$ cat config.mk
export PLATFORM = ihp-sg13g2
export DESIGN_NAME = m_tplatch_wr_seq
export DESIGN_NICKNAME = d
export VERILOG_FILES = /design/src/rtl/m_tplatch_wr_seq.sv
export SDC_FILE = /design/constraint.sdc
export NUM_CORES = 1
export LEC_CHECK = 0
export ABC_AREA = 1
export BUFFER_PORTS_ARGS = -buffer_cell sg13g2_buf_2
export CORE_AREA = 35 35 112 115
export DETAILED_ROUTE_END_ITERATION = 6
export DIE_AREA = 0 0 147 150
export PLACE_DENSITY = 0.53
export SYNTH_ARGS = -nofsm -noshare
export SYNTH_HDL_FRONTEND = slang
export SYNTH_SLANG_ARGS = --single-unit
export TNS_END_PERCENT = 10
$ cat constraint.sdc
create_clock -name MasterClock -period 2.1 [get_ports MasterClock]
set_clock_uncertainty 0.2 [all_clocks]
set_input_delay 0.21 -clock MasterClock [delete_from_list [all_inputs] [get_ports MasterClock]]
set_output_delay 0.21 -clock MasterClock [all_outputs]
set_load 0.02 [all_outputs]
$ cat src/rtl/m_tplatch_wr_seq.sv
`timescale 1ns/100ps
// -----------------------------------------------------------------------------
// m_tplatch_wr_seq
//
// Write sequencer for a set of TPLATCH1 transparent latch banks. It accepts one
// (address, data) write per valid/ready handshake. It then drives the shared
// data bus D and opens exactly one bank enable EB for PULSE clock cycles. D is
// held stable for SETUP cycles before the enable rises and for HOLD cycles after
// it falls. The sequencer then returns to idle with a one-cycle done pulse.
// D only changes on an accept edge, and an accept can only happen while every
// EB is low. In the single-clock model, D therefore never moves under an open
// latch.
//
// Parameters
//   WIDTH  data width of D / req_data
//   ADDRW  bank address width; 2**ADDRW enables on EB
//   SETUP  cycles D is stable before EB rises (0 allowed)
//   PULSE  cycles EB is high (>= 1)
//   HOLD   cycles D is stable after EB falls (0 allowed)
//
// Ports
//   MasterClock  in   system clock, rising-edge
//   reset        in   asynchronous reset, active-high
//   req_valid    in   write request present
//   req_ready    out  sequencer idle; accept on valid & ready
//   req_addr     in   target latch bank
//   req_data     in   data to be latched
//   D            out  data to all latch banks
//   EB           out  one-hot latch enables, bit n drives bank n
//   busy         out  transaction in progress (~req_ready)
//   done         out  one-cycle pulse when a transaction completes
// -----------------------------------------------------------------------------
module m_tplatch_wr_seq #(
  parameter int WIDTH = 8,
  parameter int ADDRW = 2,
  parameter int SETUP = 1,
  parameter int PULSE = 2,
  parameter int HOLD  = 1
) (
  input  logic                    MasterClock,
  input  logic                    reset,
  input  logic                    req_valid,
  output logic                    req_ready,
  input  logic [ADDRW-1:0]        req_addr,
  input  logic [WIDTH-1:0]        req_data,
  output logic [WIDTH-1:0]        D,
  output logic [(2**ADDRW)-1:0]   EB,
  output logic                    busy,
  output logic                    done
);

  localparam int NBANK  = 2**ADDRW;
  localparam int MAXSP  = (SETUP > PULSE) ? SETUP : PULSE;
  localparam int MAXLEN = (MAXSP > HOLD) ? MAXSP : HOLD;
  localparam int CNTW   = $clog2(MAXLEN + 1);

  // Counter reload values: each state's length minus one. A zero-length
  // window is never entered, so its reload value is irrelevant.
  localparam logic [CNTW-1:0] C_SETUP = CNTW'((SETUP > 0) ? SETUP - 1 : 0);
  localparam logic [CNTW-1:0] C_PULSE = CNTW'((PULSE > 0) ? PULSE - 1 : 0);
  localparam logic [CNTW-1:0] C_HOLD  = CNTW'((HOLD  > 0) ? HOLD  - 1 : 0);
  localparam logic [CNTW-1:0] C_ONE   = CNTW'(1);

  if (PULSE < 1) begin : g_bad_pulse
    $error("m_tplatch_wr_seq: PULSE must be >= 1");
  end

  typedef enum logic [1:0] {
    S_IDLE,
    S_SETUP,
    S_OPEN,
    S_HOLD
  } state_t;

  state_t              r_state, w_state_nxt;
  logic [CNTW-1:0]     r_cnt, w_cnt_nxt;
  logic [WIDTH-1:0]    r_d;
  logic [ADDRW-1:0]    r_bank, w_bank_nxt;
  logic [NBANK-1:0]    r_eb, w_eb_nxt;
  logic                r_done, w_done_nxt;
  logic                w_accept;

  assign w_accept = req_valid && (r_state == S_IDLE);

  // NOTE: every always_comb output gets a default first, so that no path
  // through the case leaves a signal unassigned and infers a latch.
  always_comb begin
    w_state_nxt = r_state;
    w_cnt_nxt   = r_cnt;
    w_done_nxt  = 1'b0;
    w_bank_nxt  = w_accept ? req_addr : r_bank;

    case (r_state)
      S_IDLE: begin
        if (w_accept) begin
          if (SETUP > 0) begin
            w_state_nxt = S_SETUP;
            w_cnt_nxt   = C_SETUP;
          end else begin
            w_state_nxt = S_OPEN;
            w_cnt_nxt   = C_PULSE;
          end
        end
      end
      S_SETUP: begin
        if (r_cnt == '0) begin
          w_state_nxt = S_OPEN;
          w_cnt_nxt   = C_PULSE;
        end else begin
          w_cnt_nxt = r_cnt - C_ONE;
        end
      end
      S_OPEN: begin
        if (r_cnt == '0) begin
          if (HOLD > 0) begin
            w_state_nxt = S_HOLD;
            w_cnt_nxt   = C_HOLD;
          end else begin
            w_state_nxt = S_IDLE;
            w_done_nxt  = 1'b1;
          end
        end else begin
          w_cnt_nxt = r_cnt - C_ONE;
        end
      end
      S_HOLD: begin
        if (r_cnt == '0) begin
          w_state_nxt = S_IDLE;
          w_done_nxt  = 1'b1;
        end else begin
          w_cnt_nxt = r_cnt - C_ONE;
        end
      end
      default: begin
        w_state_nxt = S_IDLE;
      end
    endcase

    // EB is registered from the next state, so it is high exactly while the
    // state register holds OPEN. Indexing a zeroed vector keeps it one-hot.
    w_eb_nxt = '0;
    if (w_state_nxt == S_OPEN) begin
      w_eb_nxt[w_bank_nxt] = 1'b1;
    end
  end

  // NOTE: sequential state uses non-blocking assignments only, so every
  // flop samples pre-edge values regardless of statement order.
  always_ff @(posedge MasterClock or posedge reset) begin
    if (reset) begin
      r_state <= S_IDLE;
      r_cnt   <= '0;
    end else begin
      r_state <= w_state_nxt;
      r_cnt   <= w_cnt_nxt;
    end
  end

  // The async reset clears EB immediately, so an open latch closes without
  // waiting for a clock edge. The bank keeps whatever it already captured.
  always_ff @(posedge MasterClock or posedge reset) begin
    if (reset) begin
      r_d    <= '0;
      r_bank <= '0;
      r_eb   <= '0;
      r_done <= 1'b0;
    end else begin
      if (w_accept) begin
        r_d    <= req_data;
        r_bank <= req_addr;
      end
      r_eb   <= w_eb_nxt;
      r_done <= w_done_nxt;
    end
  end

  assign D         = r_d;
  assign EB        = r_eb;
  assign done      = r_done;
  assign req_ready = (r_state == S_IDLE);
  assign busy      = ~req_ready;

endmodule

== Word-level counts from Yosys, hierarchy flattened ==
Index checks and enable logic that the tools add are counted.

* Flip-flop bits (word level): 19
* Output and inout bits: 15
* Input port bits: 13

* Muxes and demuxes: 16
* Reductions and logical operators: 5
* Equal/unequal tests: 6
* Add/sub/neg operators: 1
* Magnitude comparators: 2
* Bitwise gates (word level): 1

{| class="wikitable"
|+ Operator list
! operator !! count
|-
| $mux 2 || 9
|-
| $pmux 2 s4 || 2
|-
| $eq 2x2->1 const B || 3
|-
| $logic_not 2->1 || 2
|-
| $mux 4 || 1
|-
| $lt 2x3->1 const B || 1
|-
| $mux 1 || 3
|-
| $demux 1 s2 || 1
|-
| $eq 2x1->1 const B || 1
|-
| $ge 2x1->1 const B || 1
|-
| $logic_and 1x1->1 || 2
|-
| $ne 2x1->1 const B || 1
|-
| $ne 2x2->1 const B || 1
|-
| $reduce_and 2->1 || 1
|-
| $sub 2x1->2 const B || 1
|-
| $not 1->1 || 1
|}

== Logic depth before layout (Yosys ltp) ==
Gate-level depths: netlist of run 1.

* Depth after elaboration: 8
* Depth in mapped cells: 6

== Worst setup path after synthesis of run 1 ==
OpenSTA, ideal clock, no wires.

* Path type: register -> register
* Start point: register r_state[0]
* End point: register r_eb[1] (netlist: EB[1])
* Buffers on the path: 1
* Arrival time: 0.810 ns
* Data required time: 1.776 ns
* Slack: 0.967 ns
* Stages on the path, launching flop included: 7
* Library setup time: 0.124 ns
* Path through: dfrbpq_1 > nor2_2 > nand2_2 > buf_8 > o21ai_1 > nand3_1 > nor2b_1

* Longest elaborated chain between the ends: 8
* Elaborated cells between the ends (all ways): 18

{| class="wikitable"
|+ Ends and longest elaborated chain
! what !! RTL line !! source
|-
| start: declaration || 75 || <nowiki>state_t r_state, w_state_nxt;</nowiki>
|-
| start signal: assignment || 154 || <nowiki>r_state <= w_state_nxt;</nowiki>
|-
| $logic_not 2->1 (*) || - ||
|-
| named net req_ready || 43 || <nowiki>output logic req_ready,</nowiki>
|-
| $logic_and 1x1->1 (*) || 83 || <nowiki>assign w_accept = req_valid && (r_state == S_IDLE);</nowiki>
|-
| $mux 2 (*) || - ||
|-
| named net w_bank_nxt[0] || 78 || <nowiki>logic [ADDRW-1:0] r_bank, w_bank_nxt;</nowiki>
|-
| $lt 2x3->1 (implied by the code) / $ge 2x1->1 (equally long branches) || 143 || <nowiki>w_eb_nxt[w_bank_nxt] = 1'b1;</nowiki>
|-
| $logic_and 1x1->1 (implied by the code) || 143 ||
|-
| $mux 1 (implied by the code) || 143 ||
|-
| $demux 1 s2 (*) || 143 ||
|-
| $mux 4 (*) || 142 || <nowiki>if (w_state_nxt == S_OPEN) begin</nowiki>
|-
| named net w_eb_nxt[1] || 79 || <nowiki>logic [NBANK-1:0] r_eb, w_eb_nxt;</nowiki>
|-
| end signal: assignment || 172 || <nowiki>r_eb <= w_eb_nxt;</nowiki>
|-
| end: declaration || 79 ||
|}

The timed path passes the listed nets; every way through them passes the cells marked *.
A chain may end at the register's enable or synchronous reset.

== Worst setup path after layout of run 1 ==
* Start point: register r_state[0]
* End point: register r_eb[3] (netlist: EB[3])

* Longest elaborated chain between the ends: 8
* Elaborated cells between the ends (all ways): 18

{| class="wikitable"
|+ Ends and longest elaborated chain
! what !! RTL line
|-
| $logic_not 2->1 (*) || 83
|-
| $logic_and 1x1->1 (*) || 83
|-
| $mux 2 (*) || -
|-
| named net w_bank_nxt[0] || 78
|-
| $lt 2x3->1 (implied by the code) / $ge 2x1->1 (equally long branches) || 143
|-
| $logic_and 1x1->1 (implied by the code) || 143
|-
| $mux 1 (implied by the code) || 143
|-
| $demux 1 s2 (*) || 143
|-
| $mux 4 (*) || 142
|-
| named net w_eb_nxt[3] || 79
|}

Marks and branches as above.

==> flow_summary.ini, run 1 <==
[outcome]
status = finished clean

[timing]
relSlewSlack = 0.922
hold_slack_ps = 23.1
setup_viol = 0
fmax_ghz = 0.750
min_period_over_period = 0.635
final_max_slew_viol_count = 0
setup_tns_ps = 0
rsz0062_at_grt = no
hold_viol = 0
period_minus_slack_ps = 1330
drv_fanout = 0
tightest_slew_ps = 196

[routing]
drc = 0
avgRoutedWirePerCell_microns = 29.3
num_vias = 571
ant_nets = 0
route.metal4.wl_microns = 5
first_pass_iters = 3
metal3_length_microns = 1670
metal2Wirelength_microns = 1310
wl_microns = 2990
detail_route.iter0.violations = 20
via_per_inst = 5.60
dr.max_layer_used = Metal4

[cts]
cts-root-buf = buf_4
post_cts_resized = 0
htree_levels = 2
ctsHoldBuffers = 0
numCtsBuffers = 5
post-cts-setup-buffers = 0
clock-sinks = 19
cts_tree = built
insertion_delay_ps = 190
clockBufferDepth = 2
clkSlewWorstSetupHoldPaths_ps = 40

[yosys]
yosys_warnings = 1
synth.largest_area_cell = dfrbpq_1
syn_inst = 67
seq_area_frac_synth = 0.653
synth_cell_types = 15
avgSynthCellArea_sq_um = 21.3
synthTopCellsByCount = 19 x dfrbpq_1, 9 x inv_1, 8 x mux2_2
synth_ff_type = dfrbpq_1
syn_nets = 80
synth_top_area_share = 0.653
synth_area_leaders = dfrbpq_1 65%, mux2_2 11%, nor2b_1 3.8%, inv_1 3.4%, nor2_1 2.5%
ys_ff_latch = 19
synthesis.area_sq_mm = 0.00143
yosysMostFrequentCell = dfrbpq_1

[layout]
syn_to_final_growth_pct = 22.5
drive_above_1_share = 0.412
multi_input_area_sq_um = 423
diodes = 0
regArea_sq_um = 931
fin_cells = 102
num-nets-final = 116
fillers = 386

[grt]
grt_usage = 0.0191
antenna_found_initial = 0
grt_max_degree = 9
grt_pass1_wl_microns = 4320
grt_pass1_vias = 607
overflow = 0

[worst_setup_path]
path_cells = nor2_2 > nand2_2 > buf_1 > o21ai_1 > nand3_1 > nor2b_1
crit_required_ps = 1960
cp_max_fo = 8
crit_buf_inv = 1
cp_data_arrival_time_ps = 1200
critPathKind = flop to flop
worst_setup_path_start_kind = flop
cpMaxStageDelayCell = dfrbpq_1
slowest_delay_ps = 220
cp-end-kind = flop
critPathTopFamily = simple AND/OR/NAND/NOR gates

[die]
tap_cells = 0
initial_core_util = 0.246
core_region_area_sq_mm = 0.00581
rows = 20
dieWidth_microns = 147
dieHeight_microns = 150
die-area_sq_mm = 0.0221
ios = 28

[pwr]
p_leak_nw = 263
power_density_mw_per_mm2 = 777
ir_worst_vdd_mv = 2.30

[placement]
gp_congestion = 0.542
hpwl_microns = 2510
dp_cells = 96
io_buffers = 27

[run]
drv_cap = 0

[hold_path]
min_path_type = input pin to flop
cell usage in the layout (no fill, tap or decap):
master / Yosys / layout
mux2_2: 8 / 8
a21oi_1: 3 / 3
dfrbpq_1: 19 / 19
nand2_1: 4 / 4
nand2b_1: 2 / 2
nor2_1: 5 / 5
nand2_2: 1 / 1
nor2_2: 1 / 1
inv_1: 9 / 10
buf_4: 0 / 5
nand3_1: 3 / 3
nand3b_1: 1 / 1
buf_2: 0 / 27
nor3_1: 1 / 1
o21ai_1: 3 / 3
nor2b_1: 6 / 6
buf_1: 0 / 3
logic make-up after synthesis:
kind of cell | after synthesis | synth area share
simple gates | 24 | 0.146
mux | 8 | 0.112
buf+inv | 10 | 0.0509
compound gates | 6 | 0.0382
flops | 19 | 0.653
worst reg2reg max path, stage by stage (launching register included):
cell      delay (ps)
dfrbpq_1         220
nor2_2           110
nand2_2          170
buf_1            180
o21ai_1          140
nand3_1          130
nor2b_1           60
sequential cells by signal (all words and copies together), names as in the netlist:
register / cells
D: 8
EB: 4
r_bank: 2
r_cnt: 2
r_state: 2
done: 1
worst paths after layout:
path	to	startpoint	slack, ps	cells after the start
min reg2reg	r_cnt[1]	r_cnt[1]	70	2
max reg2reg	EB[3]	r_state[0]	770	6
min in group asynchronous	r_state[0]	reset	160	2
max	EB[3]	r_state[0]	770	6
max in group asynchronous	D[1]	reset	1270	3
min	D[5]	req_data[5]	20	2
metrics by stage:
stage          setup slack (ps)  utilization  area (sq um)  total power, mW
2_1_floorplan               967            -          1430             1.05
3_3_place_gp                837        0.288          1670             1.20
3_5_place_dp                764        0.288          1670             1.21
4_1_cts                     757        0.301          1750             1.38
5_1_grt                     643        0.301          1750             1.44
6_report                    766        0.301          1750             1.36
routing by layer:
metal / up-vias / GRT usage
Metal5: - / 0
Metal1: 302 / -
Metal4: 0 / 0
Metal2: 267 / 0.0372
Metal3: 2 / 0.0389
power by group:
part           total, mW  internal [mW]  switching (mW)
clock              0.168         0.0888          0.0792
sequential         0.749          0.702          0.0473
combinational      0.441          0.209           0.231
total               1.36           1.00           0.358
area by class of cell:
type	instances	area share
inverters	9	0.0280
repair buffers	30	0.153
clock inverters	1	0.00312
flip-flops and latches	19	0.533
clock buffers	5	0.0415
multi-input cells	38	0.242
(Power assumes the default switching activity.)
==> inputs of run 2 (changes only) <==
--- a/config.mk
+++ b/config.mk
@@ -5,11 +5,11 @@
 export SDC_FILE = /design/constraint.sdc
 export NUM_CORES = 1
 export LEC_CHECK = 0
-export ABC_AREA = 1
+export ABC_AREA = 0
 export BUFFER_PORTS_ARGS = -buffer_cell sg13g2_buf_2
-export CORE_AREA = 35 35 112 115
+export CORE_AREA = 35 35 111 114
 export DETAILED_ROUTE_END_ITERATION = 6
-export DIE_AREA = 0 0 147 150
+export DIE_AREA = 0 0 146 149
 export PLACE_DENSITY = 0.53
 export SYNTH_ARGS = -nofsm -noshare
 export SYNTH_HDL_FRONTEND = slang
==> constraint.sdc (replaced) <==
create_clock -name MasterClock -period 1.4 [get_ports MasterClock]
set_clock_uncertainty 0.2 [all_clocks]
set_input_delay 0.14 -clock MasterClock [delete_from_list [all_inputs] [get_ports MasterClock]]
set_output_delay 0.14 -clock MasterClock [all_outputs]
set_load 0.02 [all_outputs]
==> run 2 against run 1 <==
  * Power grew 46%
  * Highest routed layer unchanged
  * Sequential power increased by 52%
  * Clock-buffer cell count unchanged
  * Combinational power rose by 34%
  * Synthesized area is 2.9% lower
  * Hold slack better by 39 ps
  * Critical path depth decreased by 1
  * Via count fell by 5.8%
  * Clock power increased by 50%
==> flow_summary.ini, run 2 <==
[layout]
diodes = 0
fillers = 369
regArea_sq_um = 931
fin_cells = 102
syn_to_final_growth_pct = 36.3
mostFrequentLayoutCells = 28 x buf_2, 19 x dfrbpq_1, 11 x dlygate4sd3_1
drive_above_1_share = 0.363
layout_commonest_cell = buf_2
largest_register_ffs = 8
final_util = 0.329
multi_input_area_sq_um = 403
num-nets-final = 116

[worst_setup_path]
cp-end-kind = flop
path_cells = dlygate4sd3_1 > buf_2 > nand2_2 > buf_2 > mux2_1
crit_required_ps = 1270
slowest_delay_ps = 360
r2r-start = r_state[1]
r2r_cells = 4
regToRegSetupSlack_ps = 260
crit_buf_inv = 3
cp_max_fo = 7
crit_path_frequent_cell = buf_2
cp_data_arrival_time_ps = 1000
critPathKind = input pin to flop
critPathTopFamily = buffers and inverters
cpMaxStageDelayCell = dlygate4sd3_1
worst_setup_path_start_kind = input pin
r2r_end = D[4]
crit_cells = 5

[timing]
tightest_slew_ps = 215
drv_fanout = 0
hold_viol = 0
hold_slack_ps = 61.9
relSlewSlack = 0.914
min_period_over_period = 0.813
setup_tns_ps = 0
fmax_ghz = 0.878
period_minus_slack_ps = 1140
setup_viol = 0
rsz0062_at_grt = no
final_max_slew_viol_count = 0

[yosys]
synth_area_leaders = dfrbpq_1 67%, mux2_1 13%, nor3_1 3.3%, mux2_2 2.9%, inv_1 2.0%
synthesis.area_sq_mm = 0.00138
ys_ff_latch = 19
synth.largest_area_cell = dfrbpq_1
synthTopCellsByCount = 19 x dfrbpq_1, 10 x mux2_1, 5 x inv_1, 5 x nor3_1, 3 x nand2_1
yosys_warnings = 1
yosysMostFrequentCell = dfrbpq_1
syn_nets = 69
avgSynthCellArea_sq_um = 24.7
synth_top_area_share = 0.672
seq_area_frac_synth = 0.672
syn_inst = 56
synth_ff_type = dfrbpq_1
synth_cell_types = 17

[pwr]
ir_worst_vdd_mv = 16.9
p_leak_nw = 253
power_density_mw_per_mm2 = 1050

[grt]
grt_pass1_wl_microns = 4480
grt_usage = 0.0198
overflow = 0
grt_pass1_vias = 616
grt_max_degree = 9
antenna_found_initial = 0

[cts]
insertion_delay_ps = 180
htree_levels = 2
cts_tree = built
numCtsBuffers = 5
clock-sinks = 19
clkSlewWorstSetupHoldPaths_ps = 40
cts-root-buf = buf_4
clockBufferDepth = 2
post-cts-setup-buffers = 0

[placement]
dp_cells = 85
io_buffers = 27
hpwl_microns = 2340
gp_congestion = 0.508

[routing]
route.metal4.wl_microns = 7
drc = 0
avgRoutedWirePerCell_microns = 29.5
num_vias = 538
metal2Wirelength_microns = 1460
detail_route.iter0.violations = 14
via_per_inst = 5.27
metal3_length_microns = 1550
ant_nets = 0
first_pass_iters = 4
wl_microns = 3010

[die]
dieHeight_microns = 149
ios = 28
dieWidth_microns = 146
rows = 20
initial_core_util = 0.241
core_region_area_sq_mm = 0.00573
tap_cells = 0
die-area_sq_mm = 0.0218

[outcome]
status = finished clean

[hold_path]
min_path_type = input pin to asynchronous set/reset pin

[run]
drv_cap = 0
==> run 2: changes by cell type in the layout (fill, tap and decap cells not counted), moves of 2 or more <==
| cell | previous run | this run |
|---|---|---|
| o21ai_1 | 3 | 1 |
| dlygate4sd3_1 | 0 | 11 |
| nor2_1 | 5 | 1 |
| mux2_1 | 0 | 10 |
| mux2_2 | 8 | 2 |
| nor2b_1 | 6 | 1 |
| inv_1 | 10 | 6 |
| nand3_1 | 3 | 0 |
| nor3_1 | 1 | 5 |
| a21oi_1 | 3 | 1 |
==> run 2: cells by family (layout without fill, tap and decap cells) <==
logic type / Yosys count / after routing / synth area share
compound gates: 3 / 3 / 0.0223
xor+xnor: 1 / 1 / 0.0105
buf+inv: 6 / 52 / 0.0367
flops: 19 / 19 / 0.672
simple gates: 15 / 15 / 0.0983
mux: 12 / 12 / 0.160
==> run 2: repair_timing <==
item,CTS,global route
hold buffers,11,0
hold endpoints to repair,11,0
resized for setup,0,0
==> run 2: layer usage <==
layer	track usage	vias up	share of wire
Metal5	0	-	0
Metal4	0	0	0.0023
Metal3	0.0361	4	0.51
Metal2	0.0439	239	0.48
Metal1	-	295	-
==> run 2: worst register-to-register path, stage by stage (launching register included) <==
cell and delay, ps:
dfrbpq_1 240, nor2_2 120, nand2_2 140, buf_2 170
mux2_1 160
==> run 2: power breakdown <==
| group | internal, mW | switching [mW] |
|---|---|---|
| registers | 1.05 | 0.0925 |
| logic | 0.303 | 0.288 |
| clock network | 0.133 | 0.118 |
| total | 1.48 | 0.499 |
==> run 2: per-stage QoR <==
step	worst slack [ps]	total power [mW]	instance area [sq um]
6_report	261	1.98	1890
5_1_grt	179	2.09	1890
4_1_cts	231	2.02	1890
3_5_place_dp	250	1.74	1630
3_3_place_gp	321	1.73	1630
2_1_floorplan	373	1.52	1380
==> run 2: cell type report <==
| cell class | count | area share |
|---|---|---|
| Sequential cell | 19 | 0.493 |
| Timing Repair Buffer | 41 | 0.237 |
| Multi-Input combinational cell | 31 | 0.213 |
| Clock buffer | 5 | 0.0385 |
| Inverter | 5 | 0.0144 |
| Clock inverter | 1 | 0.00288 |
==> run 2: worst max-delay path by stage <==
| stage | start | endpoint | slack, ps |
|---|---|---|---|
| 2_1_floorplan | r_state[1] | D[1] | 370 |
| 3_3_place_gp | r_state[1] | D[5] | 320 |
| 3_5_place_dp | r_state[1] | D[3] | 250 |
| 4_1_cts | r_state[1] | D[4] | 230 |
| 5_1_grt | r_state[1] | D[4] | 180 |
| 6_report | req_valid | D[4] | 260 |
==> inputs of run 3 (changes only) <==
--- a/config.mk
+++ b/config.mk
@@ -10,7 +10,7 @@
 export CORE_AREA = 35 35 111 114
 export DETAILED_ROUTE_END_ITERATION = 6
 export DIE_AREA = 0 0 146 149
-export PLACE_DENSITY = 0.53
+export PLACE_DENSITY = 0.55
 export SYNTH_ARGS = -nofsm -noshare
 export SYNTH_HDL_FRONTEND = slang
 export SYNTH_SLANG_ARGS = --single-unit
==> constraint.sdc (replaced) <==
create_clock -name MasterClock -period 0.9 [get_ports MasterClock]
set_clock_uncertainty 0.2 [all_clocks]
set_input_delay 0.09 -clock MasterClock [delete_from_list [all_inputs] [get_ports MasterClock]]
set_output_delay 0.09 -clock MasterClock [all_outputs]
set_load 0.02 [all_outputs]
==> run 3 against run 2 <==
  * The run now ends with hold timing, setup timing unresolved
  * Critical path type is now flop to flop
  * Highest routed layer is now Metal3
  * Register-to-register slack worse by 320 ps
  * Final area increased by 12%
  * Combinational power up 110%
  * Sequential cell count unchanged
  * Hold slack got worse by 110 ps
==> flow_summary.ini, run 3 (synthesis results as in run 2) <==
[outcome]
status = complete, but fails checks
violations = hold timing, setup timing

[worst_setup_path]
regToRegSetupSlack_ps = -50
r2r_end = D[0]
critPathKind = flop to flop
cp_data_arrival_time_ps = 830
crit_required_ps = 770
cp-end-kind = flop
cp_max_fo = 6
r2r-start = r_state[0]
worst_setup_path_start_kind = flop
r2r_cells = 5

[timing]
min_period_over_period = 1.06
relSlewSlack = 0.919
hold_slack_ps = -49.8
tightest_slew_ps = 202
period_minus_slack_ps = 955
fin_ws_ps = -54.6
final_max_slew_viol_count = 0
setup_viol = 18
hold_viol = 1
rsz0062_at_grt = yes
drv_fanout = 0
fmax_ghz = 1.05

[pwr]
netSwitchingPower_mw = 0.875
p_leak_nw = 239
internal-power_mw = 2.57
swShare = 0.254
power_density_mw_per_mm2 = 1630
combPwrFrac = 0.363
ir_worst_vdd_mv = 5.41
seqPwrFrac = 0.515
finalPower_mw = 3.44
power_frac_clock = 0.122

[grt]
grt_max_degree = 8
grt_usage = 0.0202
grt_pass1_vias = 662
overflow = 0
antenna_found_initial = 0
grt_pass1_wl_microns = 4560

[routing]
detail_route.iter0.violations = 18
first_pass_iters = 2
drc = 0
via_per_inst = 4.88
ant_nets = 0
wl_microns = 3160
num_vias = 581
route.metal4.wl_microns = 0
avgRoutedWirePerCell_microns = 26.5
metal3_length_microns = 1150
metal2Wirelength_microns = 2010

[hold_path]
hold_path_end = r_cnt[0]
min_path_type = input pin to flop
min_path_cells = 3
min-delay-start = req_valid

[cts]
ctsHoldBuffers = 10
insertion_delay_ps = 190
cts_tree = built
clockBufferDepth = 2
htree_levels = 2
numCtsBuffers = 5
clkSlewWorstSetupHoldPaths_ps = 40
clock-sinks = 19
cts-root-buf = buf_4

[die]
dieHeight_microns = 149
ios = 28
initial_core_util = 0.241
dieWidth_microns = 146
rows = 20
die-area_sq_mm = 0.0218
tap_cells = 0
core_region_area_sq_mm = 0.00573

[layout]
multi_input_area_sq_um = 446
design_area_sq_mm = 0.00211
mostFrequentLayoutCells = 28 x buf_2, 17 x dfrbpq_1, 15 x buf_1
diodes = 0
regArea_sq_um = 934
fillers = 377
largest_register_ffs = 8
drive_above_1_share = 0.445
num-nets-final = 131
layout_commonest_cell = buf_2
syn_to_final_growth_pct = 52.7
fin_cells = 119

[placement]
dp_cells = 93
gp_congestion = 0.477
place_ws_ps = -14.3
io_buffers = 27
hpwl_microns = 2390
place_area_sq_mm = 0.00170

[run]
drv_cap = 0
## run 3: area by class of cell
class | instances | share of cell area
Sequential cell | 19 | 0.442
Timing Repair Buffer | 56 | 0.289
Multi-Input combinational cell | 31 | 0.211
Clock buffer | 7 | 0.0412
Inverter | 5 | 0.0137
Clock inverter | 1 | 0.00258
## run 3: how the worst max path moves through the flow
stage / startpoint / to
after detailed placement: r_state[0] / D[0]
after floorplan: r_state[0] / D[1]
after CTS: r_state[0] / D[0]
final: r_state[0] / D[0]
after global routing: r_state[1] / busy
after global placement: r_state[0] / D[0]
## run 3: worst max-delay path, cell delays in order, from the launching register on
cell      delay, ps
dfrbpq_2        210
nor2_2           40
buf_1            70
nand2_2          40
buf_4           110
mux2_2          180
## run 3: repair_timing
item | in CTS | in global routing
setup buffers | 8 | 0
setup endpoints to repair | 17 | 20
pin swaps | 1 | 0
resized for setup | 10 | 3
endpoints found under the hold margin | 12 | 1
## run 3: layer usage
layer	vias up	share of wire	global-route usage
Metal1	330	-	-
Metal2	251	0.64	0.0550
Metal3	0	0.36	0.0287
Metal4	0	0	0
Metal5	-	0	0
## run 3: metrics by stage
stage / TNS (ps) / util
final: -620 / 0.369
after global routing: -1360 / 0.369
after CTS: -692 / 0.365
after detailed placement: -38.0 / 0.297
after global placement: -15.5 / 0.297
after floorplan: -928 / -
## run 3: power by group through the flow
stage | combinational, mW | sequential [mW] | clock [mW]
final | 1.25 | 1.77 | 0.421
after global routing | 1.36 | 1.81 | 0.459
after CTS | 1.23 | 1.78 | 0.432
after detailed placement | 0.975 | 1.80 | 0
after global placement | 0.961 | 1.79 | 0
after floorplan | 0.457 | 1.91 | 0
